[src/rtl/multi_tone_detector_if.sv]
// Tone qualifier bus: band-pass flags and control in, detection status out.
interface multi_tone_detector_if #(
  parameter int NUM_CH = 4,
  parameter int IDX_W  = 2
);
  logic [NUM_CH-1:0] tone_in;
  logic              enable;
  logic              clear;
  logic              det_valid;
  logic [IDX_W-1:0]  det_idx;
  logic              det_pulse;
  logic [7:0]        det_count;
  logic              busy;

  modport master (
    output tone_in, enable, clear,
    input  det_valid, det_idx, det_pulse, det_count, busy
  );

  modport slave (
    input  tone_in, enable, clear,
    output det_valid, det_idx, det_pulse, det_count, busy
  );
endinterface

[src/rtl/multi_tone_detector.sv]
// Locks onto the lowest active tone channel, qualifies it with dropout tolerance,
// then holds the detected index for a fixed window before re-arming.
module multi_tone_detector #(
  parameter int NUM_CH        = 4,
  parameter int IDX_W         = 2,
  parameter int CNT_W         = 32,
  parameter int DETECT_CYCLES = 12_500_000,
  parameter int HOLD_CYCLES   = 120_000_000,
  parameter int GAP_TOL       = 0,
  parameter int REARM_EN      = 1
) (
  input logic                  clk,
  input logic                  rst,
  multi_tone_detector_if.slave bus
);

  // state   | meaning
  // IDLE    | waiting for enable and any tone
  // QUALIFY | counting high samples of the locked candidate
  // HOLD    | publishing det_idx with det_valid high
  // REARM   | waiting for all tones to drop
  typedef enum logic [1:0] {IDLE, QUALIFY, HOLD, REARM} state_e;

  localparam logic [CNT_W-1:0] DET_C  = CNT_W'(DETECT_CYCLES);
  localparam logic [CNT_W-1:0] HOLD_C = CNT_W'(HOLD_CYCLES);
  localparam logic [CNT_W-1:0] GAP_C  = CNT_W'(GAP_TOL);
  localparam logic [CNT_W-1:0] ONE    = CNT_W'(1);

  state_e           state_q, state_d;
  logic [IDX_W-1:0] cand_q, cand_d;
  logic [CNT_W-1:0] qual_q, qual_d;
  logic [CNT_W-1:0] gap_q, gap_d;
  logic [CNT_W-1:0] hold_q, hold_d;
  logic             valid_q, valid_d;
  logic [IDX_W-1:0] idx_q, idx_d;
  logic             pulse_q, pulse_d;
  logic [7:0]       count_q, count_d;
  logic             busy_q, busy_d;
  logic [IDX_W-1:0] low_idx;

  // Descending scan so the lowest set bit wins.
  always_comb begin
    low_idx = '0;
    for (int i = NUM_CH - 1; i >= 0; i--) begin
      if (bus.tone_in[i]) low_idx = IDX_W'(i);
    end
  end

  always_comb begin
    state_d = state_q;
    cand_d  = cand_q;
    qual_d  = qual_q;
    gap_d   = gap_q;
    hold_d  = hold_q;
    valid_d = valid_q;
    idx_d   = idx_q;
    pulse_d = 1'b0;
    count_d = count_q;
    if (bus.clear) begin
      state_d = IDLE;
      qual_d  = '0;
      gap_d   = '0;
      hold_d  = '0;
      valid_d = 1'b0;
    end else begin
      case (state_q)
        IDLE: begin
          if (bus.enable && (bus.tone_in != '0)) begin
            cand_d = low_idx;
            qual_d = ONE;
            gap_d  = '0;
            if (DET_C == ONE) begin
              state_d = HOLD;
              qual_d  = '0;
              hold_d  = '0;
              valid_d = 1'b1;
              idx_d   = low_idx;
              pulse_d = 1'b1;
              count_d = count_q + 8'd1;
            end else begin
              state_d = QUALIFY;
            end
          end
        end
        QUALIFY: begin
          if (!bus.enable) begin
            state_d = IDLE;
            qual_d  = '0;
            gap_d   = '0;
          end else if (bus.tone_in[cand_q]) begin
            qual_d = qual_q + ONE;
            gap_d  = '0;
            if (qual_q + ONE == DET_C) begin
              state_d = HOLD;
              qual_d  = '0;
              hold_d  = '0;
              valid_d = 1'b1;
              idx_d   = cand_q;
              pulse_d = 1'b1;
              count_d = count_q + 8'd1;
            end
          end else if (gap_q >= GAP_C) begin
            state_d = IDLE;
            qual_d  = '0;
            gap_d   = '0;
          end else begin
            gap_d = gap_q + ONE;
          end
        end
        HOLD: begin
          hold_d = hold_q + ONE;
          if (hold_q + ONE == HOLD_C) begin
            hold_d  = '0;
            valid_d = 1'b0;
            state_d = (REARM_EN != 0) ? REARM : IDLE;
          end
        end
        REARM: begin
          if (bus.tone_in == '0) state_d = IDLE;
        end
        default: state_d = IDLE;
      endcase
    end
    busy_d = (state_d != IDLE);
  end

  always_ff @(posedge clk or negedge rst) begin
    if (!rst) begin
      state_q <= IDLE;
      cand_q  <= '0;
      qual_q  <= '0;
      gap_q   <= '0;
      hold_q  <= '0;
      valid_q <= 1'b0;
      idx_q   <= '0;
      pulse_q <= 1'b0;
      count_q <= '0;
      busy_q  <= 1'b0;
    end else begin
      state_q <= state_d;
      cand_q  <= cand_d;
      qual_q  <= qual_d;
      gap_q   <= gap_d;
      hold_q  <= hold_d;
      valid_q <= valid_d;
      idx_q   <= idx_d;
      pulse_q <= pulse_d;
      count_q <= count_d;
      busy_q  <= busy_d;
    end
  end

  assign bus.det_valid = valid_q;
  assign bus.det_idx   = idx_q;
  assign bus.det_pulse = pulse_q;
  assign bus.det_count = count_q;
  assign bus.busy      = busy_q;

endmodule

[src/flat_wrapper.sv]
// flat-port wrapper written by rule: the top's interface ports become plain ports
module multi_tone_detector_flat 
#(
  parameter int NUM_CH        = 4,
  parameter int IDX_W         = 2,
  parameter int CNT_W         = 32,
  parameter int DETECT_CYCLES = 12_500_000,
  parameter int HOLD_CYCLES   = 120_000_000,
  parameter int GAP_TOL       = 0,
  parameter int REARM_EN      = 1
)
  (clk, rst, bus_tone_in, bus_enable, bus_clear, bus_det_valid, bus_det_idx, bus_det_pulse, bus_det_count, bus_busy);
  multi_tone_detector_if #(.NUM_CH(NUM_CH), .IDX_W(IDX_W)) bus_i ();
  input logic clk;
  input logic rst;
  input wire logic [$bits(bus_i.tone_in)-1:0] bus_tone_in;
  input wire logic [$bits(bus_i.enable)-1:0] bus_enable;
  input wire logic [$bits(bus_i.clear)-1:0] bus_clear;
  output wire logic [$bits(bus_i.det_valid)-1:0] bus_det_valid;
  output wire logic [$bits(bus_i.det_idx)-1:0] bus_det_idx;
  output wire logic [$bits(bus_i.det_pulse)-1:0] bus_det_pulse;
  output wire logic [$bits(bus_i.det_count)-1:0] bus_det_count;
  output wire logic [$bits(bus_i.busy)-1:0] bus_busy;
  assign bus_i.tone_in = bus_tone_in;
  assign bus_i.enable = bus_enable;
  assign bus_i.clear = bus_clear;
  assign bus_det_valid = bus_i.det_valid;
  assign bus_det_idx = bus_i.det_idx;
  assign bus_det_pulse = bus_i.det_pulse;
  assign bus_det_count = bus_i.det_count;
  assign bus_busy = bus_i.busy;
  multi_tone_detector #(.NUM_CH(NUM_CH), .IDX_W(IDX_W), .CNT_W(CNT_W), .DETECT_CYCLES(DETECT_CYCLES), .HOLD_CYCLES(HOLD_CYCLES), .GAP_TOL(GAP_TOL), .REARM_EN(REARM_EN)) u_core (.clk(clk), .rst(rst), .bus(bus_i));
endmodule
[config.mk]
export PLATFORM = asap7
export DESIGN_NAME = multi_tone_detector_flat
export DESIGN_NICKNAME = d
export VERILOG_FILES = /design/src/rtl/multi_tone_detector_if.sv /design/src/rtl/multi_tone_detector.sv /design/src/flat_wrapper.sv
export SDC_FILE = /design/constraint.sdc
export NUM_CORES = 1
export LEC_CHECK = 0
export BUFFER_PORTS_ARGS = -buffer_cell BUFx2_ASAP7_75t_R
export CAP_MARGIN = 10
export CORE_AREA = 1 1 21.6 15.7
export CORNER = TC
export CTS_BUF_LIST = BUFx4_ASAP7_75t_R
export DETAILED_ROUTE_END_ITERATION = 6
export DIE_AREA = 0 0 22.6 16.7
export SLEW_MARGIN = 20
export SYNTH_ARGS = -nofsm -noshare
export SYNTH_HDL_FRONTEND = slang
export SYNTH_SLANG_ARGS = --single-unit
export TNS_END_PERCENT = 1
[constraint.sdc]
# times in ps, capacitances in fF
create_clock -name clk -period 1160 [get_ports clk]
set_input_delay 116 -clock clk [delete_from_list [all_inputs] [get_ports clk]]
set_output_delay 116 -clock clk [all_outputs]
set_load 2 [all_outputs]
==> results of run 1 <==
cell usage in the layout, fill, tap and decap left out, drive strengths merged, types with 22 or more instances in the layout:
master / count
NOR2: 40
OR3: 46
OAI21: 26
TIEHI: 81
BUF: 31
OR2: 22
AO21: 26
DFFASRHQN: 81
OR4: 31
INV: 75
report_power, final:
group	total [uW]	switching [uW]	internal (uW)	leakage, uW
Combinational	11.1	8.14	2.91	0.0472
Sequential	47.3	0.874	46.4	0.0116
Clock	46.8	29.5	17.3	0.00163
critical path: cells and delay by family, from the launching register on:
family          cells  cell delay (ps)
simple gates        7              507
flops               1               75
compound gates      1               25
cell families (layout without fill, tap and decap cells):
logic type / Yosys count / in the layout
other: 1 / 81
and+or+nand+nor: 226 / 226
DFF: 81 / 81
AOI/OAI and AO/OA: 140 / 140
buffers and inverters: 108 / 106
xor gates and xnor gates: 21 / 21
stage by stage:
stage                     setup WS [ps]  instances
final                               530        763
after CTS                           539        763
after detailed placement            543        747
after global placement              549        747
after global routing                514        763
after floorplan                     658        657
cell type report:
class                      count  area [sq um]
clock inverter                 6         0.423
multi-input combinational    387          42.1
clock buffer                  10          1.02
sequential                    81          30.7
inverter                      69          3.02
tap                          108          3.15
fill                        1348           214
timing repair buffer          21          1.55
tie                           81          3.54
metal layers:
| metal | part of all wire, % | track usage, % | vias to the layer above |
|---|---|---|---|
| M1 | - | - | 2130 |
| M2 | 48 | 14.5 | 3289 |
| M3 | 43 | 8.63 | 278 |
| M4 | 7.1 | 1.07 | 25 |
| M5 | 1.9 | 1.18 | 0 |
| M6 | 0 | 0 | 0 |
| M7 | 0 | 0 | - |
state kept, by name (all words and copies together), names as in the netlist:
name,count
u_core.bus.det_pulse,1
u_core.bus.busy,1
u_core.bus.det_count,8
u_core.bus.det_idx,2
u_core.qual_q,32
u_core.state_q,2
u_core.bus.det_valid,1
u_core.hold_q,32
u_core.cand_q,2
cells in the mapped netlist (7+ instances only):
| cell type | instances |
|---|---|
| NOR2x1 | 39 |
| DFFASRHQNx1 | 81 |
| AO32x1 | 11 |
| OAI21x1 | 26 |
| AO21x1 | 26 |
| AND3x1 | 11 |
| OR2x2 | 22 |
| XNOR2x2 | 17 |
| OR3x1 | 46 |
| AND4x1 | 20 |
| OR4x1 | 30 |
| OA22x2 | 8 |
| OA211x2 | 13 |
| BUFx2 | 30 |
| OA21x2 | 15 |
| NAND2x1 | 15 |
| OAI22x1 | 8 |
| AOI22x1 | 7 |
| AO221x1 | 13 |
| AND2x2 | 20 |
| INVx1 | 69 |
| OR5x1 | 12 |
final timing paths:
kind,startpoint,to,slack [ps]
setup / recovery,u_core.qual_q[4]$_DFFE_PN0P_,u_core.bus.busy$_DFF_PN0_,530
setup reg to reg,u_core.qual_q[4]$_DFFE_PN0P_,u_core.bus.busy$_DFF_PN0_,530
hold / removal,u_core.qual_q[19]$_DFFE_PN0P_,u_core.qual_q[19]$_DFFE_PN0P_,60
max in group asynchronous,rst,u_core.hold_q[20]$_DFFE_PN0P_,948
min in group asynchronous,rst,u_core.qual_q[23]$_DFFE_PN0P_,77
hold reg to reg,u_core.qual_q[19]$_DFFE_PN0P_,u_core.qual_q[19]$_DFFE_PN0P_,60
==> results.ini, run 1 <==
[final_layout]
fin_nets=658
fin_area_sq_um=85.5
areaGrowthSynthToFinish_pct=8.21
antenna_cells=0
final_core_util_pct=28.5
post_route_cells_drive_above_1_share_pct=21.5

[synth]
synth_cells=577
synth_top_flop_cell=DFFASRHQNx1
synth_seq_area_share_pct=38.8
synth_top_cell_by_area=DFFASRHQNx1
syn_avg_cell_area_sq_um=0.137
synthTopCellsByArea=DFFASRHQNx1 (39%), OR3x1 (5.1%), NOR2x1 (4.3%)
synthXorXnorAreaFrac_pct=4.32
yosysTopAreaCellShare_pct=38.8
netlist_area_sq_um=79.0
synth_cell_types=38
synth_comb_area_leader=simple AND/OR/NAND/NOR gates
synth_compound_area_share_pct=21.8
ys_seq_elements=81
synth_simple_gate_area_share_pct=27.2
yosysWarnings=1
synthAdderAreaFrac_pct=0
async_reset_ff_share_pct=100

[power_and_ir_drop]
finalPower_uw=105
p_per_area_nw_per_um2=1230
peakVddDrop_mv=0.559
p_leak_uw=0.0604

[die]
pin_count=21
rows=54
die_w_um=22.6
die_y_um=16.7
die-area_sq_um=377
start_util_pct=26.3
core-area_sq_um=300

[clock_tree]
tritoncts=done
clk_latency_ps=66
post-cts-setup-buffers=0
root_buffer=BUFx4
clkTransAtPathRegs_ps=26
postCtsResizedCells=0
clock_sinks=81
cts_buffers=9
cts_max_level=3
ctsHoldBuffers=0
clk_path_buf_depth=2

[worst_hold_path]
min-delay-path-class=flop to flop
hold_depth=1

[sta]
hold_viol_final=0
fmax_mhz=1590
fin_crit_sh_pct=54.3
rsz0062_at_grt=no
fin_skew_ps=5.33
relSlewSlack_pct=26.1
whs_ps=60.0
layout_min_cycle_time_ps=630
setup_violations=0
worst_pin_slew_ps=236
drv_slew=0
setup_tns_ps=0

[global_route]
grt_first_pass_wirelength_um=2520
grtUsageTotal_pct=5.15
grt-ovfl-total=0
grt_max_degree=45
grt_pass1_vias=4770

[critical_path]
slowest_delay_ps=107
critical_path_class=flop to flop
cpMostUsedCell=OR5x1
slowest_stage=OR5x1
rr_worst_depth=8
cp_max_fo=42
start_kind=flop
crit_path_cell_trace=OR5x1 > OR5x1 > OR5x1 > AO211x2 > OR5x1 > OR4x2 > AND2x2 > OR4x1
cp.arrival_ps=688
end_kind=flop
cp_data_required_time_ps=1218

[placed_design]
io_buffer_count=20
gp_congestion=0.552
dp_hpwl_um=1130
postPlaceCellArea_sq_um=84.1

[routing]
drtIter0Drc=164
wl_m4_um=114
routed_via_density=7.50
routed_wl_um=1620
wl_m2_um=778
wl_m3_um=693
drt-pass1-iter-count=4
ant_nets=0
remaining_drc_errors=0
wire_per_inst_um=2.12
vias=5722

[outcome]
status=completed

[flow_run]
cap_viol_max_count=0

Power figures use the tool's default switching activity.
==> run 2, diff against run 1 <==
clock period = 640 ps   (was 1160 ps; I/O delays follow)
==> run 2 against run 1 <==
Compared with the run above:
- global-route usage increased by 0.13 points
- clock power rose by 80%
- non-clock buffer count rose by 4
- worst setup slack worse by 490 ps
- fmax up 5.5%
- register-to-register slack worse by 490 ps
- sequential cell count did not move
- via count is 1.0% higher
- sequential power grew 81%
- die area stayed put
- highest routed layer unchanged
==> results.ini, run 2 (synthesis gave the netlist of run 1 again) <==
[outcome]
status=completed  ; unchanged

[routing]
wire_per_inst_um=2.17  ; was 2.12 um
ant_nets=0  ; unchanged
drtIter0Drc=169  ; was 164
vias=5779  ; was 5722
drt-pass1-iter-count=4  ; unchanged
routed_wl_um=1660  ; was 1620 um
routed_via_density=7.54  ; was 7.50
remaining_drc_errors=0  ; unchanged

[clock_tree]
clock_sinks=81  ; unchanged
clkTransAtPathRegs_ps=25  ; was 26 ps
cts_max_level=3  ; unchanged
ctsHoldBuffers=0  ; unchanged
clk_path_buf_depth=2  ; unchanged
cts_buffers=9  ; unchanged
clk_latency_ps=65  ; was 66 ps
tritoncts=done  ; unchanged
root_buffer=BUFx4  ; unchanged
postCtsResizedCells=0  ; unchanged
post-cts-setup-buffers=0  ; unchanged

[final_layout]
final_cell_mix=DFFASRHQNx1 (81), TIEHIx1 (81), INVx1 (69)  ; unchanged
seqCellArea_sq_um=30.7  ; unchanged
fin_nets=662  ; was 658
multiInputGateArea_sq_um=42.1  ; unchanged
areaGrowthSynthToFinish_pct=8.63  ; was 8.21%
fillers=1353  ; was 1348
post_route_cells_drive_above_1_share_pct=21.9  ; was 21.5%
antenna_cells=0  ; unchanged
instances_no_fill=766  ; was 763

[critical_path]
slowest_stage=OR5x1  ; unchanged
crit_path_cell_trace=OR3x1 > OR5x1 > OR5x1 > AO211x2 > OR5x1 > OR4x2 > AND2x2 > OR4x1  ; was OR5x1 > OR5x1 > OR5x1 > AO211x2 > OR5x1 > OR4x2 > AND2x2 > OR4x1
cpMostUsedCell=OR5x1  ; unchanged
cp.arrival_ps=656  ; was 688 ps
critical_path_class=flop to flop  ; unchanged
rr_worst_depth=8  ; unchanged
cp.depth=8  ; unchanged
critical_path.startpoint=u_core.qual_q[8]$_DFFE_PN0P_  ; was u_core.qual_q[4]$_DFFE_PN0P_
regToRegSetupSlack_ps=43  ; was 530 ps
worstReg2RegStart=u_core.qual_q[8]$_DFFE_PN0P_  ; was u_core.qual_q[4]$_DFFE_PN0P_
path_buf_inv=0  ; unchanged
end_kind=flop  ; unchanged
start_kind=flop  ; unchanged
slowest_delay_ps=101  ; was 107 ps
cp-endpoint=u_core.bus.busy$_DFF_PN0_  ; unchanged
cp_max_fo=42  ; unchanged
cp_data_required_time_ps=699  ; was 1218 ps
cpLargestDelayFamily=simple AND/OR/NAND/NOR gates  ; unchanged
r2r-end=u_core.bus.busy$_DFF_PN0_  ; unchanged

[global_route]
grt_first_pass_wirelength_um=2580  ; was 2520 um
m2_usage_pct=14.9  ; was 14.5%
grtUsageTotal_pct=5.28  ; was 5.15%
grt_use_m3_pct=8.71  ; was 8.63%
grtUsagem4_pct=1.07  ; unchanged
grt_busiest_layer=M2  ; unchanged
grt_max_degree=62  ; was 45
grt_pass1_vias=4839  ; was 4770
grt-ovfl-total=0  ; unchanged

[die]
die-area_sq_um=377  ; unchanged
die_y_um=16.7  ; unchanged
pin_count=21  ; unchanged
core-area_sq_um=300  ; unchanged
start_util_pct=26.3  ; unchanged
die_w_um=22.6  ; unchanged
rows=54  ; unchanged

[sta]
fin_skew_ps=4.70  ; was 5.33 ps
layout_min_cycle_time_ps=597  ; was 630 ps
fin_crit_sh_pct=93.3  ; was 54.3%
setup_tns_ps=0  ; unchanged
hold_viol_final=0  ; unchanged
setup_violations=0  ; unchanged
rsz0062_at_grt=no  ; unchanged
drv_slew=0  ; unchanged
relSlewSlack_pct=30.8  ; was 26.1%
worst_pin_slew_ps=221  ; was 236 ps
fmax_mhz=1670  ; was 1590 MHz

[power_and_ir_drop]
seqPwrFrac_pct=45.1  ; was 45.0%
p_comb_share_pct=10.6  ; was 10.5%
p_sw_share_pct=35.8  ; was 36.6%
p_sw_uw=68.0  ; was 38.5 uW
p_per_area_nw_per_um2=2210  ; was 1230 nW/um^2
peakVddDrop_mv=1.02  ; was 0.559 mV
finalPower_uw=190  ; was 105 uW
p_leak_uw=0.0614  ; was 0.0604 uW
p_int_uw=122  ; was 66.6 uW
pwr-share-clk_pct=44.2  ; was 44.5%

[placed_design]
gp_congestion=0.537  ; was 0.552
placed_cells=751  ; was 747
io_buffer_count=20  ; unchanged
dp_hpwl_um=1140  ; was 1130 um

[worst_hold_path]
min-delay-path-class=input port to async pin  ; was flop to flop

[flow_run]
cap_viol_max_count=0  ; unchanged

## run 2: how the worst min path moves through the flow
stage                             startpoint                       endpoint  slack, ps  cells past startpoint
4_1_cts                                  rst  u_core.qual_q[21]$_DFFE_PN0P_          6                      1
3_3_place_gp   u_core.qual_q[19]$_DFFE_PN0P_  u_core.qual_q[19]$_DFFE_PN0P_         61                      1
6_report                                 rst  u_core.qual_q[21]$_DFFE_PN0P_          7                      1
3_5_place_dp   u_core.qual_q[19]$_DFFE_PN0P_  u_core.qual_q[19]$_DFFE_PN0P_         60                      1
2_1_floorplan                            rst      u_core.bus.busy$_DFF_PN0_         43                      0
5_1_grt                                  rst  u_core.qual_q[21]$_DFFE_PN0P_          2                      1
## run 2: area by class of cell
type	count	area share (%)
Clock inverter	4	0.289
Tie cell	81	4.13
Clock buffer	11	1.31
Timing Repair Buffer	25	2.28
Inverter	69	3.52
Tap cell	108	3.67
Sequential cell	81	35.8
Multi-Input combinational cell	387	49.1
## run 2: power groups by stage
stage	clock (uW)	sequential [uW]	combinational (uW)
6_report	84.1	85.8	20.2
5_1_grt	91.3	85.9	21.8
4_1_cts	86.5	85.8	20.3
3_5_place_dp	0	88.6	20.2
3_3_place_gp	0	88.6	20.2
2_1_floorplan	0	87.8	15.3
## run 2: routing by layer
metal / wire length (um) / share of wire, %
M2: 783 / 47
M3: 706 / 42
M4: 137 / 8.2
M5: 35 / 2.1
M6: 0 / 0
M7: 0 / 0
## run 2: stage by stage
step | setup WS [ps] | hold slack [ps] | util [%] | area [sq um]
5_1_grt | 29.5 | 1.66 | 28.6 | 85.9
2_1_floorplan | 138 | 42.8 | - | 82.5
6_report | 42.9 | 6.76 | 28.6 | 85.9
3_5_place_dp | 53.1 | 60.5 | 28.2 | 84.5
3_3_place_gp | 57.3 | 60.5 | 28.2 | 84.5
4_1_cts | 47.7 | 5.96 | 28.6 | 85.9
## run 2: worst reg2reg max path: cells and delay by family (launching register included)
family | cells | stage delay, ps
and+or+nand+nor | 7 | 478
AOI/OAI and AO/OA | 1 | 25
DFF | 1 | 88
==> run 3, diff against run 2 <==
ABC_AREA = 1   (was default)
CORE_AREA = 1 1 23.3 16.9   (was 1 1 21.6 15.7)
DIE_AREA = 0 0 24.3 17.9   (was 0 0 22.6 16.7)
clock period = 760 ps   (was 640 ps; I/O delays follow)
==> run 3 against run 2 <==
Compared with the run above:
- fmax grew 19%
- critical path type unchanged
- critical path depth up 5
- final area up 18%
- non-clock buffer count is 1 higher
- wire length increased by 9.6%
- sequential power is 14% lower
- clock-buffer cell count decreased by 2
- synthesized cell count rose by 22%
- area after synthesis rose by 18%
- via count up 7.6%
==> results.ini, run 3 <==
[critical_path]
rr_worst_depth=13  ; was 8
critical_path_class=flop to flop  ; unchanged
r2r-end=u_core.qual_q[22]$_DFFE_PN0P_  ; was u_core.bus.busy$_DFF_PN0_
end_kind=flop  ; unchanged
slowest_stage=DFFASRHQNx1  ; was OR5x1
slowest_delay_ps=95  ; was 101 ps
worstReg2RegStart=u_core.qual_q[6]$_DFFE_PN0P_  ; was u_core.qual_q[8]$_DFFE_PN0P_
start_kind=flop  ; unchanged
regToRegSetupSlack_ps=257  ; was 43 ps
cpLargestDelayFamily=simple AND/OR/NAND/NOR gates  ; unchanged
cp.arrival_ps=562  ; was 656 ps
cpMostUsedCell=NAND2x2  ; was OR5x1
path_buf_inv=1  ; was 0
cp_data_required_time_ps=819  ; was 699 ps
cp_max_fo=22  ; was 42
crit_path_cell_trace=NOR2x1 > NAND2x2 > NOR2x2 > NAND2x2 > INVx3 > NAND2x2 > XNOR2x2 > NOR2x1 > NAND2x2 > NOR3x2 > NOR2x2 > NAND2x2 > OAI22x1  ; was OR3x1 > OR5x1 > OR5x1 > AO211x2 > OR5x1 > OR4x2 > AND2x2 > OR4x1

[sta]
drv_slew=0  ; unchanged
setup_violations=0  ; unchanged
fin_skew_ps=5.93  ; was 4.70 ps
fmax_mhz=1990  ; was 1670 MHz
relSlewSlack_pct=41.9  ; was 30.8%
fin_crit_sh_pct=66.2  ; was 93.3%
rsz0062_at_grt=no  ; unchanged
hold_viol_final=0  ; unchanged
worst_pin_slew_ps=186  ; was 221 ps
layout_min_cycle_time_ps=503  ; was 597 ps
worst_slack_ps=257  ; was 42.9 ps
setup_tns_ps=0  ; unchanged

[routing]
drt-pass1-iter-count=4  ; unchanged
ant_nets=0  ; unchanged
vias=6216  ; was 5779
routed_wl_um=1820  ; was 1660 um
routed_via_density=6.73  ; was 7.54
drtIter0Drc=91  ; was 169
wire_per_inst_um=1.97  ; was 2.17 um
remaining_drc_errors=0  ; unchanged

[synth]
synth_compound_area_share_pct=16.3  ; was 21.8%
async_reset_ff_share_pct=100  ; unchanged
synth_commonest_cells=NOR2x1 (120), NAND2x1 (109), INVx1 (89), DFFASRHQNx1 (81), OAI21x1 (41)  ; was DFFASRHQNx1 (81), INVx1 (69), OR3x1 (46), NOR2x1 (39)
yosysWarnings=1  ; unchanged
synth_top_cell_by_area=DFFASRHQNx1  ; unchanged
yosysTopAreaCellShare_pct=33.0  ; was 38.8%
netlist_area_sq_um=93.1  ; was 79.0 sq um
ys_seq_elements=81  ; unchanged
synth_cell_types=36  ; was 38
synth.most_common_cell=NOR2x1  ; was DFFASRHQNx1
synthTopCellsByArea=DFFASRHQNx1 (33%), NOR2x1 (11%), NAND2x1 (10%)  ; was DFFASRHQNx1 (39%), OR3x1 (5.1%), NOR2x1 (4.3%)
synthAdderAreaFrac_pct=0  ; unchanged
synth_top_flop_cell=DFFASRHQNx1  ; unchanged
synth_comb_area_leader=simple AND/OR/NAND/NOR gates  ; unchanged
synth_simple_gate_area_share_pct=37.0  ; was 27.2%
synth_seq_area_share_pct=33.0  ; was 38.8%
synth_cells=706  ; was 577
synthXorXnorAreaFrac_pct=6.91  ; was 4.32%
syn_avg_cell_area_sq_um=0.132  ; was 0.137 sq um

[final_layout]
seqCellArea_sq_um=30.7  ; unchanged
final_cell_mix=NOR2x1 (120), NAND2x1 (109), INVx1 (89)  ; was DFFASRHQNx1 (81), TIEHIx1 (81), INVx1 (69)
antenna_cells=0  ; unchanged
fillers=1580  ; was 1353
fin_nets=811  ; was 662
post_route_cells_drive_above_1_share_pct=18.6  ; was 21.9%
final_core_util_pct=29.1  ; was 28.6%
multiInputGateArea_sq_um=56.0  ; was 42.1 sq um
layout_commonest_cell=NOR2x1
areaGrowthSynthToFinish_pct=8.82  ; was 8.63%

[clock_tree]
clkTransAtPathRegs_ps=26  ; was 25 ps
ctsHoldBuffers=0  ; unchanged
postCtsResizedCells=0  ; unchanged
clk_latency_ps=67  ; was 65 ps
root_buffer=BUFx4  ; unchanged
clk_path_buf_depth=2  ; unchanged
cts_max_level=3  ; unchanged
post-cts-setup-buffers=0  ; unchanged
clock_sinks=81  ; unchanged
tritoncts=done  ; unchanged
cts_buffers=9  ; unchanged

[global_route]
grt-ovfl-total=0  ; unchanged
grtUsageTotal_pct=5.18  ; was 5.28%
grt_max_degree=57  ; was 62
grt_first_pass_wirelength_um=2900  ; was 2580 um
grt_pass1_vias=5439  ; was 4839

[die]
die_w_um=24.3  ; was 22.6 um
die-area_sq_um=435  ; was 377 sq um
die_y_um=17.9  ; was 16.7 um
start_util_pct=26.7  ; was 26.3%
rows=58  ; was 54
pin_count=21  ; unchanged
core-area_sq_um=348  ; was 300 sq um

[power_and_ir_drop]
peakVddDrop_mv=0.717  ; was 1.02 mV
p_per_area_nw_per_um2=1650  ; was 2210 nW/um^2
p_leak_uw=0.0690  ; was 0.0614 uW

[placed_design]
gp_congestion=0.583  ; was 0.537
io_buffer_count=20  ; unchanged
dp_hpwl_um=1410  ; was 1140 um
place_ws_ps=266  ; was 53.1 ps

[flow_run]
cap_viol_max_count=0  ; unchanged

[outcome]
status=completed  ; unchanged

[worst_hold_path]
min-delay-path-class=input port to async pin  ; unchanged

## run 3: changes by cell type after synthesis, moves of 27 or more
cell	change
OAI22x1	+30
XOR2x2	+27
NOR2x1	+81
NAND2x1	+94
OR4x1	-28
OR3x1	-40
## run 3: worst max-delay path by stage
stage / startpoint / to / slack (ps) / depth (start not counted)
after floorplan: u_core.qual_q[0]$_DFFE_PN0P_ / u_core.hold_q[2]$_DFFE_PN0P_ / 332 / 16
after global placement: u_core.qual_q[6]$_DFFE_PN0P_ / u_core.hold_q[7]$_DFFE_PN0P_ / 217 / 14
after detailed placement: u_core.qual_q[6]$_DFFE_PN0P_ / u_core.qual_q[3]$_DFFE_PN0P_ / 266 / 13
after CTS: u_core.qual_q[6]$_DFFE_PN0P_ / u_core.qual_q[25]$_DFFE_PN0P_ / 261 / 13
after global routing: u_core.qual_q[6]$_DFFE_PN0P_ / u_core.qual_q[22]$_DFFE_PN0P_ / 235 / 13
final: u_core.qual_q[6]$_DFFE_PN0P_ / u_core.qual_q[22]$_DFFE_PN0P_ / 257 / 13
## run 3: report_power, final
group	total (uW)	internal [uW]	leakage [uW]	switching, uW
sequential	73.9	72.7	0.0118	1.18
clock	70.6	24.4	0.00153	46.2
combinational	22.4	5.34	0.0557	17.0
## run 3: area by class of cell
class,count,area share [%]
tie,81,3.50
inverter,93,4.09
clock buffer,9,0.907
timing repair buffer,26,2.07
sequential,81,30.3
tap,116,3.34
multi-input combinational,511,55.3
clock inverter,7,0.461
## run 3: cell families after synthesis
logic type	count (synthesis)
flip-flops	81
AND/OR/NAND/NOR	346
other	1
buffers and inverters	113
XOR/XNOR	40
AO/OA/AOI/OAI	125
## run 3: worst register-to-register path: cells and delay by family, from the launching register on
| kind | cells | stage delay, ps |
|---|---|---|
| flops | 1 | 95 |
| simple gates | 10 | 294 |
| compound gates | 1 | 45 |
| xor+xnor | 1 | 45 |
| buf+inv | 1 | 17 |
## run 3: per-stage QoR
step           hold WS, ps  cell area [sq um]  instances  power, uW
3_3_place_gp          56.7               99.6        906       98.1
6_report              25.7                101        924        167
5_1_grt               24.0                101        924        174
2_1_floorplan         54.8               96.6        786       93.7
4_1_cts               27.3                101        924        169
3_5_place_dp          58.0               99.9        908       98.9
## run 3: per-layer routing
| metal | wire length, um | global-route usage [%] | part of all wire [%] |
|---|---|---|---|
| M5 | 19 | 0.919 | 1.0 |
| M2 | 910 | 15.1 | 50 |
| M4 | 144 | 1.19 | 7.9 |
| M3 | 747 | 8.38 | 41 |
| M6 | 0 | 0 | 0 |
| M7 | 0 | 0 | 0 |
